### src/rtl/mcca_dyn_adder.sv
// mcca_dyn_adder: registered SIZE-bit adder built on a Manchester carry chain.
// The chain is cut into four-bit blocks. Each block's carry out drives the
// carry in of the next block. The outputs are registered so that they hold
// steady between rising edges, much like a precharge/evaluate stage would.
//
// state | meaning
// ------+-------------------------------------------------------------
// r_sum | sum bits of the operands sampled at the last edge (0 in reset)
// r_cout| carry out of the last sampled operation (0 in reset)
module mcca_dyn_adder #(
  parameter int SIZE = 16
) (
  input  logic            clk,
  input  logic            rst_n,
  input  logic [SIZE-1:0] a,
  input  logic [SIZE-1:0] b,
  input  logic            cin,
  output logic [SIZE-1:0] sum,
  output logic            cout
);

  localparam int NBLK = SIZE / 4;

  // Stop elaboration when the width cannot be split into whole four-bit blocks.
  if ((SIZE <= 0) || ((SIZE % 4) != 0)) begin : g_bad_size
    $error("mcca_dyn_adder: SIZE must be a positive multiple of 4");
  end

  logic [SIZE-1:0] w_p;
  logic [SIZE-1:0] w_g;
  logic [SIZE-1:0] w_c;     // carry into each bit position
  logic [NBLK:0]   w_blk_c; // carry into each block; the top entry is the final carry out
  logic [SIZE-1:0] w_sum;

  logic [SIZE-1:0] r_sum;
  logic            r_cout;

  // Per-bit propagate and generate terms.
  always_comb begin
    w_p = a ^ b;
    w_g = a & b;
  end

  // Manchester chain, one four-bit block at a time. Each block's carry out
  // becomes the carry into the next block.
  always_comb begin
    w_c        = '0;
    w_blk_c    = '0;
    w_blk_c[0] = cin;
    for (int k = 0; k < NBLK; k++) begin
      w_c[4*k] = w_blk_c[k];
      for (int j = 0; j < 3; j++) begin
        w_c[4*k+j+1] = w_g[4*k+j] | (w_p[4*k+j] & w_c[4*k+j]);
      end
      w_blk_c[k+1] = w_g[4*k+3] | (w_p[4*k+3] & w_c[4*k+3]);
    end
  end

  // Sum bits, formed from the propagate terms and the incoming carries.
  always_comb begin
    w_sum = w_p ^ w_c;
  end

  // Output register. A synchronous reset takes priority over a new result
  // and discards whatever result was pending.
  always_ff @(posedge clk) begin
    if (!rst_n) begin
      r_sum  <= '0;
      r_cout <= 1'b0;
    end else begin
      r_sum  <= w_sum;
      r_cout <= w_blk_c[NBLK];
    end
  end

  assign sum  = r_sum;
  assign cout = r_cout;

endmodule

### config.mk
export PLATFORM = asap7
export DESIGN_NAME = mcca_dyn_adder
export DESIGN_NICKNAME = d
export VERILOG_FILES = /design/src/rtl/mcca_dyn_adder.sv
export SDC_FILE = /design/constraint.sdc
export NUM_CORES = 1
export LEC_CHECK = 0
export BUFFER_PORTS_ARGS = -buffer_cell BUFx2_ASAP7_75t_R
export CAP_MARGIN = 0
export CORE_MARGIN = 0.75
export CORE_UTILIZATION = 46
export CORNER = BC
export CTS_CLUSTER_SIZE = 28
export DETAILED_ROUTE_END_ITERATION = 10
export GPL_TIMING_DRIVEN = 0
export PLACE_DENSITY = 0.92
export SYNTH_ARGS = -nofsm -noshare
export SYNTH_HDL_FRONTEND = slang
export SYNTH_SLANG_ARGS = --single-unit
export TNS_END_PERCENT = 5
### constraint.sdc
# times in ps, capacitances in fF
create_clock -name clk -period 670 [get_ports clk]
set_clock_uncertainty 5 [all_clocks]
set_input_delay 134 -clock clk [delete_from_list [all_inputs] [get_ports clk]]
set_output_delay 134 -clock clk [all_outputs]
set_load 3 [all_outputs]
==> results.ini <==
[finish]
syn_to_final_growth_pct=40.30
layout.area.seq_um2=4.957
proportion_of_layout_cells_with_a_drive_suffix_above_1_pct=47.10
layout.cells.most_common_list=55 x BUFx2_ASAP7_75t_R, 49 x INVx1_ASAP7_75t_R, 17 x DFFHQNx1_ASAP7_75t_R
fillerInstances=145
finish.cell_count_without_fillers=193
postLayoutCellArea_um2=17.82
diode_count=0
area_of_the_multi_input_gates_um2=5.336
nets=207
layout_commonest_cell=BUFx2_ASAP7_75t_R

[critical_path]
crit_family=adder cells
critPathKind=primary input to flop
crit_path_max_fanout=1
cp_slowest_stage_delay_ps=29
critical_path.n_buffers_inverters=17
nature_of_the_critical_path_startpoint=primary input
required_ps=689
crit_slowest_cell=FAx1_ASAP7_75t_R
critical_path_arrival_ps=633
crit_path_end_kind=flop

[yosys]
ys_seq_elements=17
synth-warning-count=1
netlist-cell-type-count=6
post_synth_inst_count=100
synthesis.area_um2=12.70
synth_nets=151
synth_area_leaders=DFFHQNx1_ASAP7_75t_R 39%, FAx1_ASAP7_75t_R 26%, INVx1_ASAP7_75t_R 17%, AND2x4_ASAP7_75t_R 11%, AND2x2_ASAP7_75t_R 4.8%
synth.avg_cell_area_um2=0.1270
post-synth-top-area-fraction_pct=39.04
synth-seq-area-share_pct=39.04
synthDominantAreaCellType=DFFHQNx1_ASAP7_75t_R

[placed_design]
placedCellCount=189
detailedPlacementHpwl_um=199.4
gpl.final_weighted_congestion=0.5240
io_buffers=51
dpl-instance-area_um2=17.53

[cts]
post-cts-setup-buffers=0
number_of_buffers_added_to_fix_hold_violations_after_cts=0
post_cts_resized=0
tritoncts_clock_tree=done
numCtsBuffers=3
htreeDepth=1
clkSlewWorstSetupHoldPaths_ps=19
total_number_of_clock_tree_sinks=17
clock_tree.root_cell=BUFx2_ASAP7_75t_R
cts_buffer_depth=2

[sta]
hold_viol=0
period_needed_ps=614.0
final_max_slew_viol_count=0
timing_limited_maximum_frequency_ghz=1.629
rsz0062_at_grt=no
fin_setup_tns_ps=0
worstMarginPinSlew_ps=28.80
max-slew-margin-rel_pct=91.00
post-route-period-util_pct=91.64
count_of_final_setup_violators=0

[drt]
drt.antenna.violating_nets=0
dr.pass1.iters=2
route.vias.total=779
initialDrtViolationCount=8
remaining_drc_errors=0
detail_route.vias_per_cell=4.036
finalWirelength_um=197
wire_per_inst_um=1.021

[run_status]
run_status=completed

[global_routing]
grt_usage_pct=5.939
grt_pass1_vias=954
grt_remaining_overflow=0
grt_start_max_net_pins=11
grt_first_pass_wirelength_um=335

[floorplanning]
top_level_ports=52
fp.dieW_um=6.754
initial_core_util_pct=47.26
rows=19
placeableCoreArea_um2=26.87
design.die.area_um2=45.62
die_h_um=6.754

[flow_run]
maxCapViolCount=0

[power]
p_leak_nw=10.95
power.density_cell_area_mw_per_mm2=6034
ir_drop_uv=2870

[hold_path]
hold_path_class=primary input to flop

-- through the flow --
stage,hold WS [ps],setup WS [ps],total power [mW],util (%)
finish,117.6,55.99,0.1075,66.30
global route,116.7,23.73,0.1114,66.30
CTS,117.2,50.43,0.1084,66.30
detailed placement,153.2,12.57,0.09058,65.22
global placement,152.8,27.97,0.08970,65.22
floorplan,131.2,54.02,0.07644,-
-- state kept, by name (all words and copies together) (netlist names) --
register / flops
sum: 16
cout: 1
-- where the power goes --
group,switching (mW),total [mW],internal [mW]
clock,0.0109,0.0188,0.00797
sequential,0.00135,0.0464,0.0451
combinational,0.0206,0.0422,0.0216
-- cell usage after synthesis, drive strengths merged --
cell and number:
BUF 1, INV 49, FA 16, AND2 17, DFFHQN 17
-- final cells by class --
| class | instances | share of cell area (%) |
|---|---|---|
| Multi-Input combinational cell | 33 | 29.95 |
| Timing Repair Buffer | 51 | 20.87 |
| Tap cell | 38 | 6.219 |
| Buffer | 1 | 1.473 |
| Inverter | 49 | 12.03 |
| Clock buffer | 4 | 1.637 |
| Sequential cell | 17 | 27.82 |
-- path summary, 6_finish.rpt --
kind / start / end / slack, ps / cells past startpoint
max: b[0] / sum[15] / 56 / 34
min: rst_n / sum[15] / 118 / 2
-- per-layer routing --
layer | wire length [um] | GRT usage [%]
M2 | 49 | 8.970
M3 | 94 | 12.78
M4 | 17 | 1.552
M5 | 35 | 6.024
M6 | 0 | 0
M7 | 0 | 0
-- cells by family after synthesis --
group,Yosys count,share of synthesized area (%)
flops,17,39.04
fa+ha+maj,16,25.72
buf+inv,50,18.94
simple gates,17,16.30
Power figures use the tool's default switching activity.
